Note: the PDK is modified. The flow below ran on IHP SG13G2 with a modified .lib file, in which the cells' delays, pin capacitances and power were randomly rescaled. The results are therefore not those of the original IHP SG13G2. The other PDK files (.lef, .gds, wire RC) are unchanged.

[src/rtl/f2_key_pkg.sv]
// -----------------------------------------------------------------------------
// f2_key_pkg
// Shared definitions for the function-2 key front end:
//   - per-key FSM state type (IDLE / HELD_WAIT / HELD_REPEAT)
//   - default timing constants for the 50 MHz board
//   - counter-width helper sized so that no timing counter can ever wrap
// -----------------------------------------------------------------------------
package f2_key_pkg;

    // Per-key press/repeat FSM state.
    typedef enum logic [1:0] {
        ST_IDLE        = 2'd0,
        ST_HELD_WAIT   = 2'd1,
        ST_HELD_REPEAT = 2'd2
    } key_state_e;

    // Default timing for a 50 MHz sysclk.
    localparam int DEF_NUM_KEYS        = 4;
    localparam int DEF_KEY_ACTIVE_LOW  = 1;
    localparam int DEF_DEBOUNCE_CYCLES = 500000;    // 10 ms
    localparam int DEF_REPEAT_EN       = 1;
    localparam int DEF_REPEAT_DELAY    = 25000000;  // 500 ms
    localparam int DEF_REPEAT_PERIOD   = 5000000;   // 100 ms

    // Width needed to hold the largest of the three timing limits.
    function automatic int cnt_width(input int debounce_cycles,
                                     input int repeat_delay,
                                     input int repeat_period);
        int max_v;
        max_v = debounce_cycles;
        if (repeat_delay > max_v) begin
            max_v = repeat_delay;
        end else begin
            max_v = max_v;
        end
        if (repeat_period > max_v) begin
            max_v = repeat_period;
        end else begin
            max_v = max_v;
        end
        return $clog2(max_v + 1);
    endfunction

endpackage : f2_key_pkg

[src/rtl/f2_key_cell.sv]
// -----------------------------------------------------------------------------
// f2_key_cell
// Single-key front end: 2-flop synchroniser, debounce counter and the
// press/auto-repeat FSM. The debounced level is implied by the FSM state
// (any held state == pressed), so there is no separate level flop.
//
// The cell exposes next-state values (level_d_o, pulse_d_o); the top level
// owns the output registers, so the pulse and the level rise appear on the
// same sysclk edge.
//
// Ports:
//   clk_i      sysclk
//   rst_i      asynchronous active-high reset
//   key_raw_i  raw, asynchronous button pin
//   level_d_o  next debounced pressed level (active-high)
//   pulse_d_o  next press/repeat pulse (active-high, one cycle per event)
// -----------------------------------------------------------------------------
module f2_key_cell
    import f2_key_pkg::*;
#(
    parameter int KEY_ACTIVE_LOW  = DEF_KEY_ACTIVE_LOW,
    parameter int DEBOUNCE_CYCLES = DEF_DEBOUNCE_CYCLES,
    parameter int REPEAT_EN       = DEF_REPEAT_EN,
    parameter int REPEAT_DELAY    = DEF_REPEAT_DELAY,
    parameter int REPEAT_PERIOD   = DEF_REPEAT_PERIOD,
    parameter int CNT_W           = cnt_width(DEBOUNCE_CYCLES, REPEAT_DELAY, REPEAT_PERIOD)
) (
    input  logic clk_i,
    input  logic rst_i,
    input  logic key_raw_i,
    output logic level_d_o,
    output logic pulse_d_o
);

    // Pin level when the button is not pressed; synchroniser resets here so
    // reset never looks like a press.
    localparam logic RELEASED_LVL = (KEY_ACTIVE_LOW != 0) ? 1'b1 : 1'b0;

    localparam logic [CNT_W-1:0] DB_LAST = CNT_W'(DEBOUNCE_CYCLES - 1);
    localparam logic [CNT_W-1:0] RD_LAST = CNT_W'(REPEAT_DELAY - 1);
    localparam logic [CNT_W-1:0] RP_LAST = CNT_W'(REPEAT_PERIOD - 1);
    localparam logic [CNT_W-1:0] CNT_ONE = CNT_W'(1);

    logic             sync1_q;
    logic             sync2_q;
    logic             pressed_s;
    logic             level_s;
    logic             toggle_s;
    logic [CNT_W-1:0] dcnt_q;
    logic [CNT_W-1:0] dcnt_d;
    logic [CNT_W-1:0] rcnt_q;
    logic [CNT_W-1:0] rcnt_d;
    key_state_e       state_q;
    key_state_e       state_d;
    logic             pulse_d;

    // Two-flop synchroniser for the asynchronous pin.
    always_ff @(posedge clk_i or posedge rst_i) begin
        if (rst_i) begin
            sync1_q <= RELEASED_LVL;
            sync2_q <= RELEASED_LVL;
        end else begin
            sync1_q <= key_raw_i;
            sync2_q <= sync1_q;
        end
    end

    // Normalise to pressed = 1.
    assign pressed_s = (KEY_ACTIVE_LOW != 0) ? ~sync2_q : sync2_q;

    // Debounced level lives in the FSM: pressed exactly when not IDLE.
    assign level_s = (state_q != ST_IDLE);

    // Debounce: count cycles the synchronised input disagrees with the level;
    // any agreement restarts the count, reaching the limit flips the level.
    always_comb begin
        dcnt_d   = '0;
        toggle_s = 1'b0;
        if (pressed_s == level_s) begin
            dcnt_d   = '0;
            toggle_s = 1'b0;
        end else if (dcnt_q == DB_LAST) begin
            dcnt_d   = '0;
            toggle_s = 1'b1;
        end else begin
            dcnt_d   = dcnt_q + CNT_ONE;
            toggle_s = 1'b0;
        end
    end

    // Press/repeat FSM next state. In IDLE a toggle is a rising level, in a
    // held state it is a falling level; release always wins over a repeat.
    always_comb begin
        state_d = state_q;
        rcnt_d  = rcnt_q;
        pulse_d = 1'b0;
        case (state_q)
            ST_IDLE: begin
                rcnt_d = '0;
                if (toggle_s) begin
                    state_d = ST_HELD_WAIT;
                    pulse_d = 1'b1;
                end else begin
                    state_d = ST_IDLE;
                end
            end
            ST_HELD_WAIT: begin
                if (toggle_s) begin
                    state_d = ST_IDLE;
                    rcnt_d  = '0;
                end else if (rcnt_q == RD_LAST) begin
                    if (REPEAT_EN != 0) begin
                        state_d = ST_HELD_REPEAT;
                        rcnt_d  = '0;
                        pulse_d = 1'b1;
                    end else begin
                        // No auto-repeat: park with the counter saturated.
                        state_d = ST_HELD_WAIT;
                        rcnt_d  = rcnt_q;
                    end
                end else begin
                    rcnt_d = rcnt_q + CNT_ONE;
                end
            end
            ST_HELD_REPEAT: begin
                if (toggle_s) begin
                    state_d = ST_IDLE;
                    rcnt_d  = '0;
                end else if (rcnt_q == RP_LAST) begin
                    rcnt_d  = '0;
                    pulse_d = 1'b1;
                end else begin
                    rcnt_d = rcnt_q + CNT_ONE;
                end
            end
            default: begin
                state_d = ST_IDLE;
                rcnt_d  = '0;
                pulse_d = 1'b0;
            end
        endcase
    end

    // State and counter registers.
    always_ff @(posedge clk_i or posedge rst_i) begin
        if (rst_i) begin
            state_q <= ST_IDLE;
            dcnt_q  <= '0;
            rcnt_q  <= '0;
        end else begin
            state_q <= state_d;
            dcnt_q  <= dcnt_d;
            rcnt_q  <= rcnt_d;
        end
    end

    assign level_d_o = (state_d != ST_IDLE);
    assign pulse_d_o = pulse_d;

endmodule : f2_key_cell

[src/rtl/f2_keydebounce.sv]
// -----------------------------------------------------------------------------
// f2_keydebounce
// Function-2 key front end: synchronises and debounces NUM_KEYS raw buttons
// and produces one-cycle press pulses plus optional auto-repeat pulses for the
// downstream key-to-instruction translator.
//
// Ports:
//   sysclk      system clock (rising edge)
//   reset       asynchronous, active-high reset
//   keys_raw    raw button pins, asynchronous to sysclk
//   func2_keys  registered press/repeat pulses, one cycle wide, active-high
//   key_level   registered debounced pressed state, active-high
// -----------------------------------------------------------------------------
module f2_keydebounce
    import f2_key_pkg::*;
#(
    parameter int NUM_KEYS        = DEF_NUM_KEYS,
    parameter int KEY_ACTIVE_LOW  = DEF_KEY_ACTIVE_LOW,
    parameter int DEBOUNCE_CYCLES = DEF_DEBOUNCE_CYCLES,
    parameter int REPEAT_EN       = DEF_REPEAT_EN,
    parameter int REPEAT_DELAY    = DEF_REPEAT_DELAY,
    parameter int REPEAT_PERIOD   = DEF_REPEAT_PERIOD
) (
    input  logic                sysclk,
    input  logic                reset,
    input  logic [NUM_KEYS-1:0] keys_raw,
    output logic [NUM_KEYS-1:0] func2_keys,
    output logic [NUM_KEYS-1:0] key_level
);

    localparam int CNT_W = cnt_width(DEBOUNCE_CYCLES, REPEAT_DELAY, REPEAT_PERIOD);

    logic [NUM_KEYS-1:0] level_d;
    logic [NUM_KEYS-1:0] pulse_d;
    logic [NUM_KEYS-1:0] key_level_q;
    logic [NUM_KEYS-1:0] func2_keys_q;

    for (genvar gi = 0; gi < NUM_KEYS; gi++) begin : g_key
        f2_key_cell #(
            .KEY_ACTIVE_LOW  (KEY_ACTIVE_LOW),
            .DEBOUNCE_CYCLES (DEBOUNCE_CYCLES),
            .REPEAT_EN       (REPEAT_EN),
            .REPEAT_DELAY    (REPEAT_DELAY),
            .REPEAT_PERIOD   (REPEAT_PERIOD),
            .CNT_W           (CNT_W)
        ) u_cell (
            .clk_i     (sysclk),
            .rst_i     (reset),
            .key_raw_i (keys_raw[gi]),
            .level_d_o (level_d[gi]),
            .pulse_d_o (pulse_d[gi])
        );
    end

    // Output registers: pulse and level rise land on the same edge.
    always_ff @(posedge sysclk or posedge reset) begin
        if (reset) begin
            key_level_q  <= '0;
            func2_keys_q <= '0;
        end else begin
            key_level_q  <= level_d;
            func2_keys_q <= pulse_d;
        end
    end

    assign key_level  = key_level_q;
    assign func2_keys = func2_keys_q;

endmodule : f2_keydebounce

[config.mk]
export PLATFORM = ihp-sg13g2
export DESIGN_NAME = f2_keydebounce
export DESIGN_NICKNAME = d
export VERILOG_FILES = /design/src/rtl/f2_key_pkg.sv /design/src/rtl/f2_key_cell.sv /design/src/rtl/f2_keydebounce.sv
export SDC_FILE = /design/constraint.sdc
export NUM_CORES = 1
export LEC_CHECK = 0
export BUFFER_PORTS_ARGS = -buffer_cell sg13g2_buf_4
export CORE_MARGIN = 20
export CORE_UTILIZATION = 30
export DETAILED_ROUTE_END_ITERATION = 12
export LIB_FILES = /design/modified/sg13g2_stdcell_typ_1p20V_25C.lib
export SYNTH_ARGS = -nofsm -noshare
export SYNTH_HDL_FRONTEND = slang
export SYNTH_SLANG_ARGS = --single-unit
[constraint.sdc]
create_clock -name sysclk -period 6.8 [get_ports sysclk]
set_clock_uncertainty 0.15 [all_clocks]
set_input_delay 0.34 -clock sysclk [delete_from_list [all_inputs] [get_ports sysclk]]
set_output_delay 0.34 -clock sysclk [all_outputs]
set_load 0.01 [all_outputs]
[ihp-sg13g2_excerpts/config.mk]
# Excerpt of ihp-sg13g2/config.mk
# The design's config.mk overrides what is set with ?=.
export DONT_USE_CELLS += \
sg13g2_lgcp_1 \
sg13g2_sighold \
sg13g2_slgcp_1 \
sg13g2_dfrbp_2
export CORE_MARGIN ?= 17.5
export PLACE_DENSITY ?= 0.65
export MIN_ROUTING_LAYER    ?= Metal2
export MAX_ROUTING_LAYER    ?= Metal5
[ihp-sg13g2_excerpts/tech.lef]
# Excerpt of ihp-sg13g2/lef/sg13g2_tech.lef
LAYER Metal1
  TYPE ROUTING ;
  DIRECTION HORIZONTAL ;
  PITCH 0.42 ;
  WIDTH 0.16 ;
END Metal1
LAYER Metal2
  TYPE ROUTING ;
  DIRECTION VERTICAL ;
  PITCH 0.48 ;
  WIDTH 0.20 ;
END Metal2
LAYER Metal3
  TYPE ROUTING ;
  DIRECTION HORIZONTAL ;
  PITCH 0.42 ;
  WIDTH 0.20 ;
END Metal3
LAYER Metal4
  TYPE ROUTING ;
  DIRECTION VERTICAL ;
  PITCH 0.48 ;
  WIDTH 0.20 ;
END Metal4
LAYER Metal5
  TYPE ROUTING ;
  DIRECTION HORIZONTAL ;
  PITCH 0.42 ;
  WIDTH 0.20 ;
END Metal5
# Excerpt of ihp-sg13g2/lef/sg13g2_stdcell.lef
SITE CoreSite
  CLASS CORE ;
  SIZE 0.48 BY 3.78 ;
END CoreSite
[ihp-sg13g2_excerpts/setRC.tcl]
# Excerpt of ihp-sg13g2/setRC.tcl
# kohm/um and pF/um, for estimates until the routed wires are extracted.
set_layer_rc -layer Metal2 -resistance 2.53519E-03 -capacitance 1.69121E-04
set_layer_rc -layer Metal3 -resistance 1.54329E-03 -capacitance 1.82832E-04
set_layer_rc -layer Metal4 -resistance 6.31424E-04 -capacitance 1.66454E-04
set_layer_rc -layer Metal5 -resistance 6.84051E-04 -capacitance 8.57431E-05
set_wire_rc -signal -resistance 2.07259E-03 -capacitance 1.73072E-04
set_wire_rc -clock -resistance 2.48603E-03 -capacitance 1.44812E-04
[ihp-sg13g2_excerpts/modified/cells.lib]
/* Modified .lib (not the original IHP SG13G2 values) */
/* Excerpt of the modified library that the flow read. Cells: for some kinds of gate, the type with
   the most instances after synthesis of run 1. It also covers part of the worst setup path after
   layout of run 1. Delay tables are given for some arcs of that path, cut to the rows and columns
   near its slews and loads. Of an arc's conditions, only those that set its delay on the path are
   kept. Further tables are examples, with their first few index points only. Other cells,
   attributes and tables are omitted. */
/* /design/modified/sg13g2_stdcell_typ_1p20V_25C.lib (modified) */
library (sg13g2_stdcell_typ_1p20V_25C) {
  delay_model : table_lookup;
  capacitive_load_unit (1,pf);
  leakage_power_unit : "1pW";
  time_unit : "1ns";
  voltage_unit : "1V";
  input_threshold_pct_fall : 50;
  input_threshold_pct_rise : 50;
  nom_voltage : 1.2;
  output_threshold_pct_fall : 50;
  output_threshold_pct_rise : 50;
  slew_lower_threshold_pct_fall : 20;
  slew_lower_threshold_pct_rise : 20;
  slew_upper_threshold_pct_fall : 80;
  slew_upper_threshold_pct_rise : 80;
  power_lut_template (POWER_7x7ds1) {
    variable_1 : input_transition_time;
    variable_2 : total_output_net_capacitance;
  }
  lu_table_template (TIMING_DELAY_7x7ds1) {
    variable_1 : input_net_transition;
    variable_2 : total_output_net_capacitance;
  }
  power_lut_template (passive_POWER_7x1ds1) {
    variable_1 : input_transition_time;
  }
  cell (sg13g2_a21oi_1) {
    area : 9.072;
    cell_leakage_power : 91.5816;
    pin (Y) {
      direction : "output";
      function : "!((A1*A2)+B1)";
    }
    pin (A1) {
      direction : "input";
      capacitance : 0.00256183;
    }
    pin (A2) {
      direction : "input";
      capacitance : 0.00259207;
    }
    pin (B1) {
      direction : "input";
      capacitance : 0.00244655;
    }
  }
  cell (sg13g2_a22oi_1) {
    area : 10.8486;
    pin (Y) {
      direction : "output";
      function : "!((A1*A2)+(B1*B2))";
      timing () {
        related_pin : "B1";
        timing_sense : negative_unate;
        timing_type : combinational;
        when : "(A1 * !A2)";
        cell_rise (TIMING_DELAY_7x7ds1) {
          index_1 ("0.3294, 0.6408");
          index_2 ("0.001, 0.0234");
          values ( \
            "0.142896, 0.333958", \
            "0.184039, 0.432875" \
          );
        }
      }
    }
    pin (A1) {
      direction : "input";
      capacitance : 0.00263807;
    }
    pin (A2) {
      direction : "input";
      capacitance : 0.00263134;
    }
    pin (B1) {
      direction : "input";
      capacitance : 0.00258219;
    }
    pin (B2) {
      direction : "input";
      capacitance : 0.00256308;
    }
  }
  cell (sg13g2_and4_1) {
    area : 14.5152;
    cell_leakage_power : 167.1;
    pin (X) {
      direction : "output";
      function : "(A*B*C*D)";
      timing () {
        related_pin : "A";
        timing_sense : positive_unate;
        timing_type : combinational;
        cell_rise (TIMING_DELAY_7x7ds1) {
          index_1 ("0.0186, 0.0966, 0.174");
          index_2 ("0.001, 0.0234");
          values ( \
            "0.101267, 0.175018", \
            "0.128035, 0.202398", \
            "0.149898, 0.225077" \
          );
        }
      }
    }
    pin (A) {
      direction : "input";
      capacitance : 0.00213279;
    }
    pin (B) {
      direction : "input";
      capacitance : 0.00224621;
    }
    pin (C) {
      direction : "input";
      capacitance : 0.00224207;
    }
    pin (D) {
      direction : "input";
      capacitance : 0.00224924;
    }
  }
  cell (sg13g2_buf_1) {
    area : 7.2576;
    cell_leakage_power : 71.7061;
    pin (X) {
      direction : "output";
      function : "A";
      timing () {
        related_pin : "A";
        timing_sense : positive_unate;
        timing_type : combinational;
        cell_rise (TIMING_DELAY_7x7ds1) {
          index_1 ("0.0186, 0.0966, 0.174");
          index_2 ("0.001, 0.0234, 0.039");
          values ( \
            "0.0472159, 0.109549, 0.150946", \
            "0.0788256, 0.141767, 0.183231", \
            "0.0985986, 0.16224, 0.203626" \
          );
        }
      }
    }
    pin (A) {
      direction : "input";
      capacitance : 0.00178808;
    }
  }
  cell (sg13g2_dfrbpq_1) {
    area : 48.9888;
    cell_leakage_power : 454.359;
    pin (Q) {
      direction : "output";
      function : "IQ";
      timing () {
        related_pin : "CLK";
        timing_sense : non_unate;
        timing_type : rising_edge;
        cell_rise (TIMING_DELAY_7x7ds1) {
          index_1 ("0.0186, 0.0966, 0.174");
          index_2 ("0.001, 0.0234, 0.039");
          values ( \
            "0.251662, 0.356705, 0.426444", \
            "0.312152, 0.41812, 0.488046", \
            "0.353479, 0.459253, 0.52916" \
          );
        }
      }
    }
    pin (CLK) {
      direction : "input";
      capacitance : 0.00240962;
      internal_power () {
        rise_power (passive_POWER_7x1ds1) {
          index_1 ("0.0186, 0.0966");
          values ( \
            "0.00762229, 0.00735574" \
          );
        }
      }
    }
    pin (D) {
      direction : "input";
      capacitance : 0.00123507;
    }
    pin (RESET_B) {
      direction : "input";
      capacitance : 0.00442539;
    }
    ff (IQ,IQN) {
      clear : "RESET_B'";
      clocked_on : "CLK";
      next_state : "D";
    }
  }
  cell (sg13g2_inv_1) {
    area : 5.4432;
    cell_leakage_power : 44.7323;
    pin (Y) {
      direction : "output";
      function : "!(A)";
      timing () {
        related_pin : "A";
        timing_sense : negative_unate;
        timing_type : combinational;
        cell_rise (TIMING_DELAY_7x7ds1) {
          index_1 ("0.0186, 0.0966");
          index_2 ("0.001, 0.0234");
          values ( \
            "0.0302301, 0.124798", \
            "0.0585551, 0.187247" \
          );
        }
      }
    }
    pin (A) {
      direction : "input";
      capacitance : 0.00223661;
    }
  }
  cell (sg13g2_mux2_1) {
    area : 18.144;
    cell_leakage_power : 224.168;
    pin (X) {
      direction : "output";
      function : "(!S*A0)+(S*A1)";
      timing () {
        related_pin : "A0";
        timing_sense : positive_unate;
        timing_type : combinational;
        cell_rise (TIMING_DELAY_7x7ds1) {
          index_1 ("0.0186, 0.0966");
          index_2 ("0.001, 0.0234");
          values ( \
            "0.0917597, 0.173782", \
            "0.133007, 0.215416" \
          );
        }
      }
    }
    pin (A0) {
      direction : "input";
      capacitance : 0.00191858;
    }
    pin (A1) {
      direction : "input";
      capacitance : 0.00199038;
    }
    pin (S) {
      direction : "input";
      capacitance : 0.00348471;
    }
  }
  cell (sg13g2_nand2_1) {
    area : 7.2576;
    cell_leakage_power : 45.4975;
    pin (Y) {
      direction : "output";
      function : "!(A*B)";
    }
    pin (A) {
      direction : "input";
      capacitance : 0.00251076;
    }
    pin (B) {
      direction : "input";
      capacitance : 0.00259096;
    }
  }
  cell (sg13g2_nand4_1) {
    area : 10.8864;
    pin (Y) {
      direction : "output";
      function : "!(A*B*C*D)";
      timing () {
        related_pin : "A";
        timing_sense : negative_unate;
        timing_type : combinational;
        cell_fall (TIMING_DELAY_7x7ds1) {
          index_1 ("0.0966, 0.174, 0.3294, 0.6408");
          index_2 ("0.001, 0.0234, 0.039");
          values ( \
            "0.139084, 0.450067, 0.655417", \
            "0.169844, 0.505584, 0.712227", \
            "0.213869, 0.605916, 0.822839", \
            "0.278369, 0.765471, 1.01497" \
          );
        }
      }
    }
    pin (A) {
      direction : "input";
      capacitance : 0.0024978;
    }
    pin (B) {
      direction : "input";
      capacitance : 0.002619;
    }
    pin (C) {
      direction : "input";
      capacitance : 0.00263529;
    }
    pin (D) {
      direction : "input";
      capacitance : 0.00260943;
    }
  }
  cell (sg13g2_nor2_1) {
    area : 7.2576;
    cell_leakage_power : 55.5587;
    pin (Y) {
      direction : "output";
      function : "!(A+B)";
      internal_power () {
        related_pin : "B";
        rise_power (POWER_7x7ds1) {
          index_1 ("0.0186, 0.0966, 0.174");
          index_2 ("0.001, 0.0234, 0.039");
          values ( \
            "0.00167468, 0.00198792, 0.0019898", \
            "0.00161214, 0.00179802, 0.00182465", \
            "0.00172767, 0.00178143, 0.00179571" \
          );
        }
      }
    }
    pin (A) {
      direction : "input";
      capacitance : 0.00200685;
    }
    pin (B) {
      direction : "input";
      capacitance : 0.00192658;
    }
  }
  cell (sg13g2_nor3_1) {
    area : 9.072;
    pin (Y) {
      direction : "output";
      function : "!(A+B+C)";
      timing () {
        related_pin : "B";
        timing_sense : negative_unate;
        timing_type : combinational;
        cell_fall (TIMING_DELAY_7x7ds1) {
          index_1 ("0.0966, 0.174, 0.3294, 0.6408");
          index_2 ("0.001, 0.0234");
          values ( \
            "0.0516432, 0.114776", \
            "0.066389, 0.147596", \
            "0.0860017, 0.197029", \
            "0.111637, 0.26903" \
          );
        }
      }
    }
    pin (A) {
      direction : "input";
      capacitance : 0.00198725;
    }
    pin (B) {
      direction : "input";
      capacitance : 0.00199469;
    }
    pin (C) {
      direction : "input";
      capacitance : 0.00191318;
    }
  }
  cell (sg13g2_nor3_2) {
    area : 16.3296;
    pin (Y) {
      direction : "output";
      function : "!(A+B+C)";
      timing () {
        related_pin : "C";
        timing_sense : negative_unate;
        timing_type : combinational;
        cell_rise (TIMING_DELAY_7x7ds1) {
          index_1 ("0.3294, 0.6408, 1.263");
          index_2 ("0.001, 0.0468");
          values ( \
            "0.0961508, 0.346711", \
            "0.122488, 0.437014", \
            "0.15986, 0.564384" \
          );
        }
      }
    }
    pin (A) {
      direction : "input";
      capacitance : 0.0038014;
    }
    pin (B) {
      direction : "input";
      capacitance : 0.00379619;
    }
    pin (C) {
      direction : "input";
      capacitance : 0.00367742;
    }
  }
  cell (sg13g2_o21ai_1) {
    area : 9.072;
    cell_leakage_power : 107.644;
    pin (Y) {
      direction : "output";
      function : "!((A1+A2)*B1)";
      timing () {
        related_pin : "A1";
        timing_sense : negative_unate;
        timing_type : combinational;
        cell_rise (TIMING_DELAY_7x7ds1) {
          index_1 ("0.0186, 0.0966, 0.174");
          index_2 ("0.001, 0.0234");
          values ( \
            "0.062831, 0.210209", \
            "0.0896274, 0.24067", \
            "0.107051, 0.266739" \
          );
        }
      }
    }
    pin (A1) {
      direction : "input";
      capacitance : 0.00232637;
    }
    pin (A2) {
      direction : "input";
      capacitance : 0.00230501;
    }
    pin (B1) {
      direction : "input";
      capacitance : 0.00221464;
    }
  }
  cell (sg13g2_or4_1) {
    area : 14.5152;
    cell_leakage_power : 74.4654;
    pin (X) {
      direction : "output";
      function : "(A+B+C+D)";
      timing () {
        related_pin : "A";
        timing_sense : positive_unate;
        timing_type : combinational;
        cell_rise (TIMING_DELAY_7x7ds1) {
          index_1 ("0.0186, 0.0966, 0.174");
          index_2 ("0.001, 0.0234, 0.039");
          values ( \
            "0.102, 0.207158, 0.273878", \
            "0.167051, 0.271978, 0.33872", \
            "0.212002, 0.318794, 0.385293" \
          );
        }
      }
    }
    pin (A) {
      direction : "input";
      capacitance : 0.00181149;
    }
    pin (B) {
      direction : "input";
      capacitance : 0.001748;
    }
    pin (C) {
      direction : "input";
      capacitance : 0.00172507;
    }
    pin (D) {
      direction : "input";
      capacitance : 0.0016676;
    }
  }
  cell (sg13g2_xor2_1) {
    area : 14.5152;
    cell_leakage_power : 219.932;
    pin (X) {
      direction : "output";
      function : "(A^B)";
      timing () {
        related_pin : "A";
        timing_sense : non_unate;
        timing_type : combinational;
        cell_rise (TIMING_DELAY_7x7ds1) {
          index_1 ("0.0186, 0.0966, 0.174");
          index_2 ("0.001, 0.0234, 0.039");
          values ( \
            "0.0916129, 0.297441, 0.438411", \
            "0.13625, 0.349077, 0.490506", \
            "0.163566, 0.392543, 0.535156" \
          );
        }
      }
      internal_power () {
        related_pin : "B";
        rise_power (POWER_7x7ds1) {
          index_1 ("0.0186, 0.0966, 0.174");
          index_2 ("0.001, 0.0234, 0.039");
          values ( \
            "0.00512087, 0.00481913, 0.00466314", \
            "0.00461867, 0.00457867, 0.00447788", \
            "0.00450651, 0.00452177, 0.0044478" \
          );
        }
      }
    }
    pin (A) {
      direction : "input";
      capacitance : 0.00557291;
    }
    pin (B) {
      direction : "input";
      capacitance : 0.00498154;
    }
  }
}
(results with the modified .lib)
[Use of the excerpt's cells after synthesis of run 1]
Instances and area
  dfrbpq_1: count 224, area of all instances 10973.5 um^2
  nor2_1: count 181, area of all instances 1313.6 um^2
  buf_1: count 127, area of all instances 921.7 um^2
  xor2_1: count 102, area of all instances 1480.6 um^2
  nor3_1: count 98, area of all instances 889.1 um^2
  nand2_1: count 78, area of all instances 566.1 um^2
  nand4_1: count 57, area of all instances 620.5 um^2
  inv_1: count 40, area of all instances 217.7 um^2
  and4_1: count 25, area of all instances 362.9 um^2
  a21oi_1: count 21, area of all instances 190.5 um^2
  or4_1: count 9, area of all instances 130.6 um^2
  mux2_1: count 5, area of all instances 90.7 um^2
  a22oi_1: count 4, area of all instances 43.4 um^2
  o21ai_1: count 4, area of all instances 36.3 um^2
  nor3_2: count 1, area of all instances 16.3 um^2
  other types (20): count 283, area of all instances 3340.3 um^2
  total: count 1259, area of all instances 21193.9 um^2

[Slew, load and delay along the final worst setup path of run 1]
Loads are pin plus wire capacitance. Wire resistance can move a delay away from a plain table lookup.
Launch
  kind: register to register
  launch clock arrival: 0.2650 ns
Arc by arc
  dfrbpq_1: timing arc CLK to Q, edges rise to rise, input wire delay 0.0000 ns, slew at the input 0.0243 ns, load capacitance 0.0213 pF, cell delay 0.3510 ns
  nand4_1: timing arc A to Y, edges rise to fall, input wire delay 0.0003 ns, slew at the input 0.1504 ns, load capacitance 0.0277 pF, cell delay 0.5452 ns
  nor3_2: timing arc C to Y, edges fall to rise, input wire delay 0.0005 ns, slew at the input 0.5491 ns, load capacitance 0.0217 pF, cell delay 0.2480 ns
  nand4_1: timing arc A to Y, edges rise to fall, input wire delay 0.0004 ns, slew at the input 0.2197 ns, load capacitance 0.0206 pF, cell delay 0.4915 ns
  a22oi_1: timing arc B1 to Y, edges fall to rise, input wire delay 0.0002 ns, slew at the input 0.4581 ns, load capacitance 0.0218 pF, cell delay 0.3590 ns
  nor3_1: timing arc B to Y, edges rise to fall, input wire delay 0.0002 ns, slew at the input 0.2989 ns, load capacitance 0.0025 pF, cell delay 0.0894 ns
End of the path
  arrival time: 2.3506 ns
  required time: 6.6948 ns
  path slack: 4.3442 ns

(results with the modified .lib)
==> results of run 1 <==
## logic make-up (layout without fill, tap and decap cells)
| kind of cell | Yosys count | count (layout) | share of synthesized area |
|---|---|---|---|
| xor+xnor | 192 | 192 | 0.131 |
| flops | 224 | 224 | 0.518 |
| simple gates | 619 | 619 | 0.266 |
| mux | 5 | 5 | 0.00428 |
| buf+inv | 181 | 152 | 0.0621 |
| compound gates | 38 | 38 | 0.0185 |
## placed cells by master (no fill, tap or decap), types with 2 or more instances in the layout
master and instances:
nand2_1 78, nor2b_1 8, or3_1 5, inv_1 40, or2_1 8, o21ai_1 4
nand3_1 69, and3_1 8, xor2_1 102, nand2b_1 8, a22oi_1 4, buf_1 65
buf_8 5, a21oi_1 21, nand3b_1 2, nand4_1 57, a21o_1 5, a21oi_2 2
nor3_1 98, nor2_1 181, nor4_2 5, xnor2_1 90, mux2_1 5, and4_1 25
buf_16 28, nor4_1 40, or4_1 9, a221oi_1 2, dfrbpq_1 224, and2_1 15
buf_4 13
## through the flow
step / power (uW) / hold WS (ns) / util / setup WS, ns
6_report: 2030 / 0.0673 / 0.320 / 4.34
5_1_grt: 2100 / 0.0357 / 0.320 / 4.18
3_3_place_gp: 1280 / 0.153 / 0.300 / 4.59
3_5_place_dp: 1280 / 0.152 / 0.300 / 4.39
2_1_floorplan: 1280 / 0.149 / - / 0.654
4_1_cts: 2050 / 0.0455 / 0.320 / 4.37
## worst max path at each step
stage	startpoint	endpoint	slack, ns	depth (start not counted)
floorplan	reset	func2_keys[0]	0.65	1
global placement	g_key[3].u_cell.rcnt_q[0]	g_key[3].u_cell.rcnt_q[21]	4.59	6
detailed placement	g_key[2].u_cell.rcnt_q[0]	g_key[2].u_cell.rcnt_q[18]	4.39	5
CTS	g_key[2].u_cell.rcnt_q[0]	g_key[2].u_cell.rcnt_q[18]	4.37	5
global route	g_key[2].u_cell.rcnt_q[0]	g_key[2].u_cell.rcnt_q[6]	4.18	5
finish	g_key[2].u_cell.rcnt_q[0]	g_key[2].u_cell.rcnt_q[19]	4.34	5
## state kept, by name, summed over array words and instances, names as in the netlist
signal,flops
func2_keys,4
g_key.u_cell.dcnt_q,100
g_key.u_cell.rcnt_q,100
g_key.u_cell.state_q,8
g_key.u_cell.sync1_q,4
g_key.u_cell.sync2_q,4
key_level,4
## cell type report
type | count | area share
Clock buffer | 33 | 0.0627
Inverter | 41 | 0.0102
Multi-Input combinational cell | 854 | 0.402
Sequential cell | 224 | 0.495
Timing Repair Buffer | 78 | 0.0298
## critical path: cells and delay by family (launching register included)
kind / cells / cell delay (ns)
simple gates: 4 / 1.38
flops: 1 / 0.35
compound gates: 1 / 0.36
## where the power goes
group          switching, uW  internal [uW]
Clock                    328            429
Combinational           22.1           6.30
Sequential              4.03           1240
Total                    354           1670
## per-layer routing
| metal | vias to the layer above | wire (um) | share of wire | GRT usage |
|---|---|---|---|---|
| Metal1 | 4306 | - | - | - |
| Metal2 | 3614 | 15700 | 0.54 | 0.0984 |
| Metal3 | 65 | 12900 | 0.45 | 0.0687 |
| Metal4 | 2 | 228 | 0.0079 | 0 |
| Metal5 | - | 24 | 0.00083 | 0 |
==> flow_metrics.tcl, run 1 <==
set metrics [dict create \
    r2r_cells 5 \
    max_stage_delay_ns 0.55 \
    port_buffers 13 \
    cp.required_ns 6.69 \
    syn_area_per_cell_sq_um 16.8 \
    die_w_um 306 \
    layout.cells.non_filler 1230 \
    grt_pass1_vias 8391 \
    core_area_sq_um 69200 \
    syn_to_final_growth_pct 4.52 \
    cp.arrival_ns 2.35 \
    cp_cell_sequence "nand4_1, nor3_2, nand4_1, a22oi_1, nor3_1" \
    synth-seq-cells 224 \
    dp.cells 1197 \
    synth_top_area_frac 0.518 \
    rrSetupSlack_ns 4.34 \
    synth_common_cells "dfrbpq_1, nor2_1, buf_1" \
    postCtsSetupBuffers 0 \
    worst_pin_slew_ns 0.549 \
    finalSetupTns_ns 0 \
    drc 0 \
    cts_tree "done" \
    start_util 0.306 \
    post_drt_wl_per_cell_um 23.5 \
    rsz0062_at_grt "no" \
    via_count 7987 \
    finalHoldViolCount 0 \
    clock_sinks 224 \
    clk_path_buf_depth 3 \
    outcome "finished clean" \
    multi_input_area_sq_um 8910 \
    vias_per_cell 6.49 \
    cp_max_fo 7 \
    overflow 0 \
    ys_types 35 \
    tapCellCount 0 \
    rows 69 \
    yosys-top-cells-area "dfrbpq_1, xor2_1, nor2_1" \
    dieHeight_um 306 \
    drtIter0Drc 318 \
    io-pin-count 14 \
    drt_pass1_iterations 4 \
    ir_drop_mv 1.80 \
    r2r_end "g_key[2].u_cell.rcnt_q[19]" \
    fin_nets 1238 \
    min_path_type "in -> reg" \
    holdCritStartpoint "keys_raw[3]" \
    stdcell_area_sq_um 22200 \
    clock-root-buffer "buf_8" \
    crit_top_cell "nand4_1" \
    regArea_sq_um 11000 \
    drv_slew 0 \
    cts_made_buffers 33 \
    drv_fanout 0 \
    htreeDepth 2 \
    finalCritPeriodShare 0.361 \
    clk_latency_ns 0.27 \
    syn_nets 1265 \
    clk_pin_slew_ns 0.02 \
    worstHoldEndpoint "g_key[3].u_cell.sync1_q" \
    detail-route-antenna-nets 0 \
    syn_area_sq_um 21200 \
    yosysWarnings 1 \
    antenna_found_initial 0 \
    pwr_density_cell_nw_per_um2 91.5 \
    synth_top_area_cell "dfrbpq_1" \
    cts_resized 0 \
    ys_seq_area_frac 0.518 \
    worstSetupPathType "reg -> reg" \
    ctsHoldBuffers 0 \
    dieArea_sq_um 93500 \
    reg2reg_from "g_key[2].u_cell.rcnt_q[0]" \
    cp-start-kind "flop" \
    post-synth-top-count-cell "dfrbpq_1" \
    fmax_mhz 407 \
    grt_max_degree 9 \
    cp_slowest_cell "nand4_1" \
    worst_setup_path_end_kind "flop" \
    place_area_sq_um 20800 \
    setup_viol 0 \
    grt_pass1_wl_mm 49.3 \
    min_path_cells 2 \
    max_cap_viol_count 0 \
    period_needed_ns 2.46 \
    netlist_instances 1259 \
    antenna_cells 0 \
    nFillCells 4424 \
    drive_gt1_frac 0.0463 \
    place_congestion 0.460 \
    synth_flop_cell "dfrbpq_1" \
    slew-limit-headroom 0.781 \
    grt_use_total 0.0410 \
    power_leakage_uw 2.44 \
    hpwlAfterDp_mm 20.7 \
    routed_wl_mm 28.9 \
]
(Power assumes the default switching activity.)
==> run 2: changes to the inputs <==
==> constraint.sdc (replaced) <==
create_clock -name sysclk -period 2.4 [get_ports sysclk]
set_clock_uncertainty 0.15 [all_clocks]
set_input_delay 0.12 -clock sysclk [delete_from_list [all_inputs] [get_ports sysclk]]
set_output_delay 0.12 -clock sysclk [all_outputs]
set_load 0.01 [all_outputs]
(results with the modified .lib)
==> flow_metrics.tcl, run 2 (same netlist as run 1, synthesis figures left out) <==
set metrics [dict create \
    post_drt_wl_per_cell_um 23.3 \
    dieHeight_um 306 \
    detail-route-antenna-nets 0 \
    clk_latency_ns 0.26 \
    reg.largest.list "g_key.u_cell.dcnt_q: 100 flops, g_key.u_cell.rcnt_q: 100 flops, g_key.u_cell.state_q: 8 flops" \
    ir_drop_mv 4.80 \
    grt_pass1_vias 8512 \
    start_util 0.306 \
    cts_tree "done" \
    cp_num_buf_inv 1 \
    hold_ws_ns 0.0344 \
    setup_viol 0 \
    min_path_type "in -> async" \
    postCtsSetupBuffers 0 \
    grt_use_total 0.0412 \
    cp_cell_sequence "nand4_1, buf_1, nor3_1, nand4_1, xor2_1, nor3_1" \
    rsz0062_at_grt "no" \
    syn_to_final_growth_pct 5.38 \
    reg2reg_from "g_key[3].u_cell.rcnt_q[0]" \
    drive_gt1_frac 0.0472 \
    dieArea_sq_um 93500 \
    crit_family "simple AND/OR/NAND/NOR gates" \
    core_area_sq_um 69200 \
    layout.cells.non_filler 1249 \
    clk_pin_slew_ns 0.02 \
    dp.cells 1212 \
    worst_pin_slew_ns 0.446 \
    antenna_found_initial 0 \
    place_area_sq_um 20900 \
    routed_wl_mm 29.0 \
    drv_slew 0 \
    hpwlAfterDp_mm 21.3 \
    clock-root-buffer "buf_8" \
    cp_slowest_cell "dfrbpq_1" \
    finalSetupTns_ns 0 \
    via_count 8070 \
    io-pin-count 14 \
    max_stage_delay_ns 0.35 \
    drc 0 \
    max_cap_viol_count 0 \
    port_buffers 13 \
    cp_max_fo 7 \
    stdcell_area_sq_um 22300 \
    drv_fanout 0 \
    vias_per_cell 6.46 \
    period_needed_ns 2.12 \
    fmax_mhz 472 \
    pwr_density_cell_nw_per_um2 257 \
    cts_made_buffers 33 \
    outcome "finished clean" \
    layout_common_cells "dfrbpq_1, nor2_1, xor2_1" \
    clk_path_buf_depth 3 \
    clock_sinks 224 \
    worst_setup_path_end_kind "flop" \
    grt_pass1_wl_mm 49.9 \
    finalCritPeriodShare 0.883 \
    drt_pass1_iterations 4 \
    overflow 0 \
    cp.required_ns 2.29 \
    worstSetupPathType "reg -> reg" \
    final_common_cell "dfrbpq_1" \
    fin_nets 1257 \
    cp-start-kind "flop" \
    tapCellCount 0 \
    finalHoldViolCount 0 \
    drtIter0Drc 346 \
    crit_path_start "g_key[3].u_cell.rcnt_q[0]" \
    slew-limit-headroom 0.822 \
    antenna_cells 0 \
    die_w_um 306 \
    grt_max_degree 9 \
    place_congestion 0.458 \
    cp.arrival_ns 2.01 \
    rows 69 \
    power_leakage_uw 2.43 \
    htreeDepth 2 \
]
## run 2: repair_timing
item | CTS | global route
gates resized for setup | 0 | 0
hold endpoints to repair | 4 | 0
hold buffers | 4 | 0
## run 2: final timing paths
kind / depth (start not counted) / slack (ns) / endpoint
max in group asynchronous: 6 / 1.30 / g_key[2].u_cell.dcnt_q[17]
min reg2reg: 0 / 0.16 / g_key[0].u_cell.sync2_q
max: 6 / 0.28 / g_key[3].u_cell.rcnt_q[24]
min: 2 / 0.03 / g_key[0].u_cell.rcnt_q[21]
max reg2reg: 6 / 0.28 / g_key[3].u_cell.rcnt_q[24]
min in group sysclk: 0 / 0.16 / g_key[0].u_cell.sync2_q
## run 2: per-stage QoR
stage	util	setup WS [ns]	total power, uW
after floorplan	-	0.397	3600
after global placement	0.302	0.383	3630
after detailed placement	0.302	0.309	3630
after CTS	0.323	0.292	5790
after global routing	0.323	0.0387	5930
final	0.323	0.282	5730
## run 2: area by class of cell
| cell class | instances | area [sq um] |
|---|---|---|
| fillers | 4429 | 46900 |
| flip-flops and latches | 224 | 11000 |
| inverters | 41 | 230 |
| clock buffers | 33 | 1390 |
| repair buffers | 97 | 836 |
| multi-input cells | 854 | 8910 |
## run 2: power by group
group / internal (uW) / switching [uW] / total [uW]
Sequential: 3500 / 11.6 / 3520
Clock: 1210 / 912 / 2130
Combinational: 21.2 / 64.2 / 85.5
Total: 4740 / 988 / 5730
## run 2: layer usage
layer	track usage	routed length, um
Metal2	0.0969	15400
Metal4	0.000320	360
Metal5	0	3
Metal3	0.0703	13300
==> run 3: changes to the inputs <==
--- a/config.mk
+++ b/config.mk
@@ -5,9 +5,11 @@
 export SDC_FILE = /design/constraint.sdc
 export NUM_CORES = 1
 export LEC_CHECK = 0
+export ABC_AREA = 1
 export BUFFER_PORTS_ARGS = -buffer_cell sg13g2_buf_4
 export CORE_MARGIN = 20
 export CORE_UTILIZATION = 30
+export CTS_CLUSTER_DIAMETER = 40
 export DETAILED_ROUTE_END_ITERATION = 12
 export LIB_FILES = /design/modified/sg13g2_stdcell_typ_1p20V_25C.lib
 export SYNTH_ARGS = -nofsm -noshare
(results with the modified .lib)
==> flow_metrics.tcl, run 3 <==
set metrics [dict create \
    fmax_mhz 374 \
    reg.largest.list "g_key.u_cell.dcnt_q: 100 flops, g_key.u_cell.rcnt_q: 100 flops, g_key.u_cell.state_q: 8 flops" \
    dp.cells 1351 \
    cp.arrival_ns 2.60 \
    synth_top_area_cell "dfrbpq_1" \
    syn_to_final_growth_pct 25.7 \
    fin_nets 1608 \
    synth_common_cells "nor2_1, inv_1, nor3_1" \
    place_area_sq_um 20400 \
    clock_sinks 224 \
    tapCellCount 0 \
    grt_pass1_wl_mm 48.8 \
    yosys-top-cells-area "dfrbpq_1, nor2_1, nor3_1" \
    cp_max_fo 3 \
    drive_gt1_frac 0.186 \
    cp.required_ns 2.33 \
    ys_types 27 \
    wl_metal3_mm 13.1 \
    layout_common_cells "nor2_1, buf_1, inv_1" \
    setup_ws_ns -0.274 \
    core_area_sq_um 64800 \
    metal2_length_mm 18.7 \
    finalHoldViolCount 0 \
    worst_setup_path_end_kind "flop" \
    slew-limit-headroom 0.871 \
    max_cap_viol_count 0 \
    worst_pin_slew_ns 0.324 \
    cp_slowest_cell "dfrbpq_1" \
    die_w_um 296 \
    antenna_cells 0 \
    drt_pass1_iterations 4 \
    yosysWarnings 1 \
    dieHeight_um 296 \
    nFillCells 3993 \
    htreeDepth 3 \
    drc 0 \
    synth_top_area_frac 0.557 \
    ys_seq_area_frac 0.557 \
    drv_fanout 0 \
    clock-root-buffer "buf_8" \
    post-synth-top-count-cell "nor2_1" \
    clk_pin_slew_ns 0.02 \
    final_common_cell "nor2_1" \
    rsz0062_at_grt "yes" \
    clk_latency_ns 0.27 \
    hpwlAfterDp_mm 20.9 \
    finish.utilization 0.382 \
    synth-seq-cells 224 \
    cts_made_buffers 47 \
    stdcell_area_sq_um 24800 \
    port_buffers 13 \
    via_count 9352 \
    place_congestion 0.469 \
    rows 67 \
    max_stage_delay_ns 0.30 \
    power_leakage_uw 2.09 \
    outcome "finished with violations" \
    crit_top_cell "buf_1" \
    setup_viol 15 \
    pre_cts_slack_ns -0.0317 \
    detail-route-antenna-nets 0 \
    start_util 0.304 \
    regArea_sq_um 11000 \
    syn_area_sq_um 19700 \
    netlist_instances 1273 \
    routed-wl-metal4_mm 1.08 \
    cp-start-kind "flop" \
    routed_wl_mm 32.9 \
    drtIter0Drc 424 \
    worstSetupPathType "reg -> reg" \
    finalCritPeriodShare 1.11 \
    overflow 0 \
    grt_use_total 0.0435 \
    antenna_found_initial 0 \
    layout.cells.non_filler 1627 \
    drv_slew 0 \
    grt_pass1_vias 8676 \
    period_needed_ns 2.67 \
    cts_tree "done" \
    dieArea_sq_um 87700 \
    syn_nets 1279 \
    post_drt_wl_per_cell_um 20.2 \
    ir_drop_mv 5.43 \
    vias_per_cell 5.75 \
    min_path_type "in -> async" \
    grt_max_degree 9 \
    clk_path_buf_depth 3 \
    io-pin-count 14 \
    hold_ws_ns 0.120 \
    multi_input_area_sq_um 7600 \
    syn_area_per_cell_sq_um 15.5 \
    dr.max_layer_used "Metal4" \
    violations "setup timing" \
    pwr_density_cell_nw_per_um2 273 \
    synth_flop_cell "dfrbpq_1" \
]
run 3: cell count changes in the layout (fill, tap and decap cells not counted), sizes merged, moves of 61 or more:
cell,before,now
xnor2,90,1
nor3,99,245
xor2,102,4
nand3,69,8
nor2,181,311
buf,126,341
inv,41,281
run 3: area by class of cell:
type | count | share of cell area
clock buffer | 55 | 0.0902
clock inverter | 19 | 0.00608
inverter | 262 | 0.0611
multi-input combinational | 777 | 0.307
sequential | 224 | 0.444
timing repair buffer | 290 | 0.0912
run 3: per-layer routing:
layer	global-route usage	vias to the layer above
Metal5	0	-
Metal4	0	0
Metal3	0.0680	174
Metal1	-	4961
Metal2	0.110	4217
run 3: final timing paths:
kind | startpoint | to | slack, ns | cells after the start
max reg2reg | g_key[2].u_cell.rcnt_q[1] | g_key[2].u_cell.rcnt_q[2] | -0.27 | 31
min | reset | g_key[1].u_cell.dcnt_q[5] | 0.12 | 3
max in group asynchronous | reset | g_key[2].u_cell.rcnt_q[17] | 1.32 | 6
min reg2reg | g_key[1].u_cell.sync1_q | g_key[1].u_cell.sync2_q | 0.17 | 0
min in group sysclk | g_key[1].u_cell.sync1_q | g_key[1].u_cell.sync2_q | 0.17 | 0
max | g_key[2].u_cell.rcnt_q[1] | g_key[2].u_cell.rcnt_q[2] | -0.27 | 31
run 3: power breakdown:
group / internal, uW / total (uW) / switching [uW]
registers: 3500 / 3510 / 6.70
logic: 20.8 / 89.3 / 68.5
clock network: 2000 / 3150 / 1150
run 3: stage by stage:
step / total power (uW) / TNS (ns)
after floorplan: 3590 / 0
after global placement: 3620 / 0
after detailed placement: 3620 / -0.0519
after CTS: 6780 / 0
after global routing: 6960 / -5.75
final: 6750 / -0.756
run 3: timing repair:
item | CTS | global route
hold buffers | 4 | 0
resized for setup | 1 | 103
endpoints found under the setup margin | 7 | 54
setup buffers | 28 | 175
hold endpoints to repair | 4 | 0
pin swaps | 8 | 62
run 3: cell families (layout without fill, tap and decap cells):
| kind of cell | count (synthesis) | in the layout | share of synthesized area |
|---|---|---|---|
| simple gates | 756 | 756 | 0.353 |
| buf+inv | 272 | 626 | 0.0784 |
| flops | 224 | 224 | 0.557 |
| compound gates | 16 | 16 | 0.00756 |
| xor+xnor | 5 | 5 | 0.00369 |
run 3: worst max-delay path, delay by kind of cell, from the launching register on:
family        cells  cell delay, ns
flops             1            0.30
buf+inv          28            1.80
simple gates      3            0.25
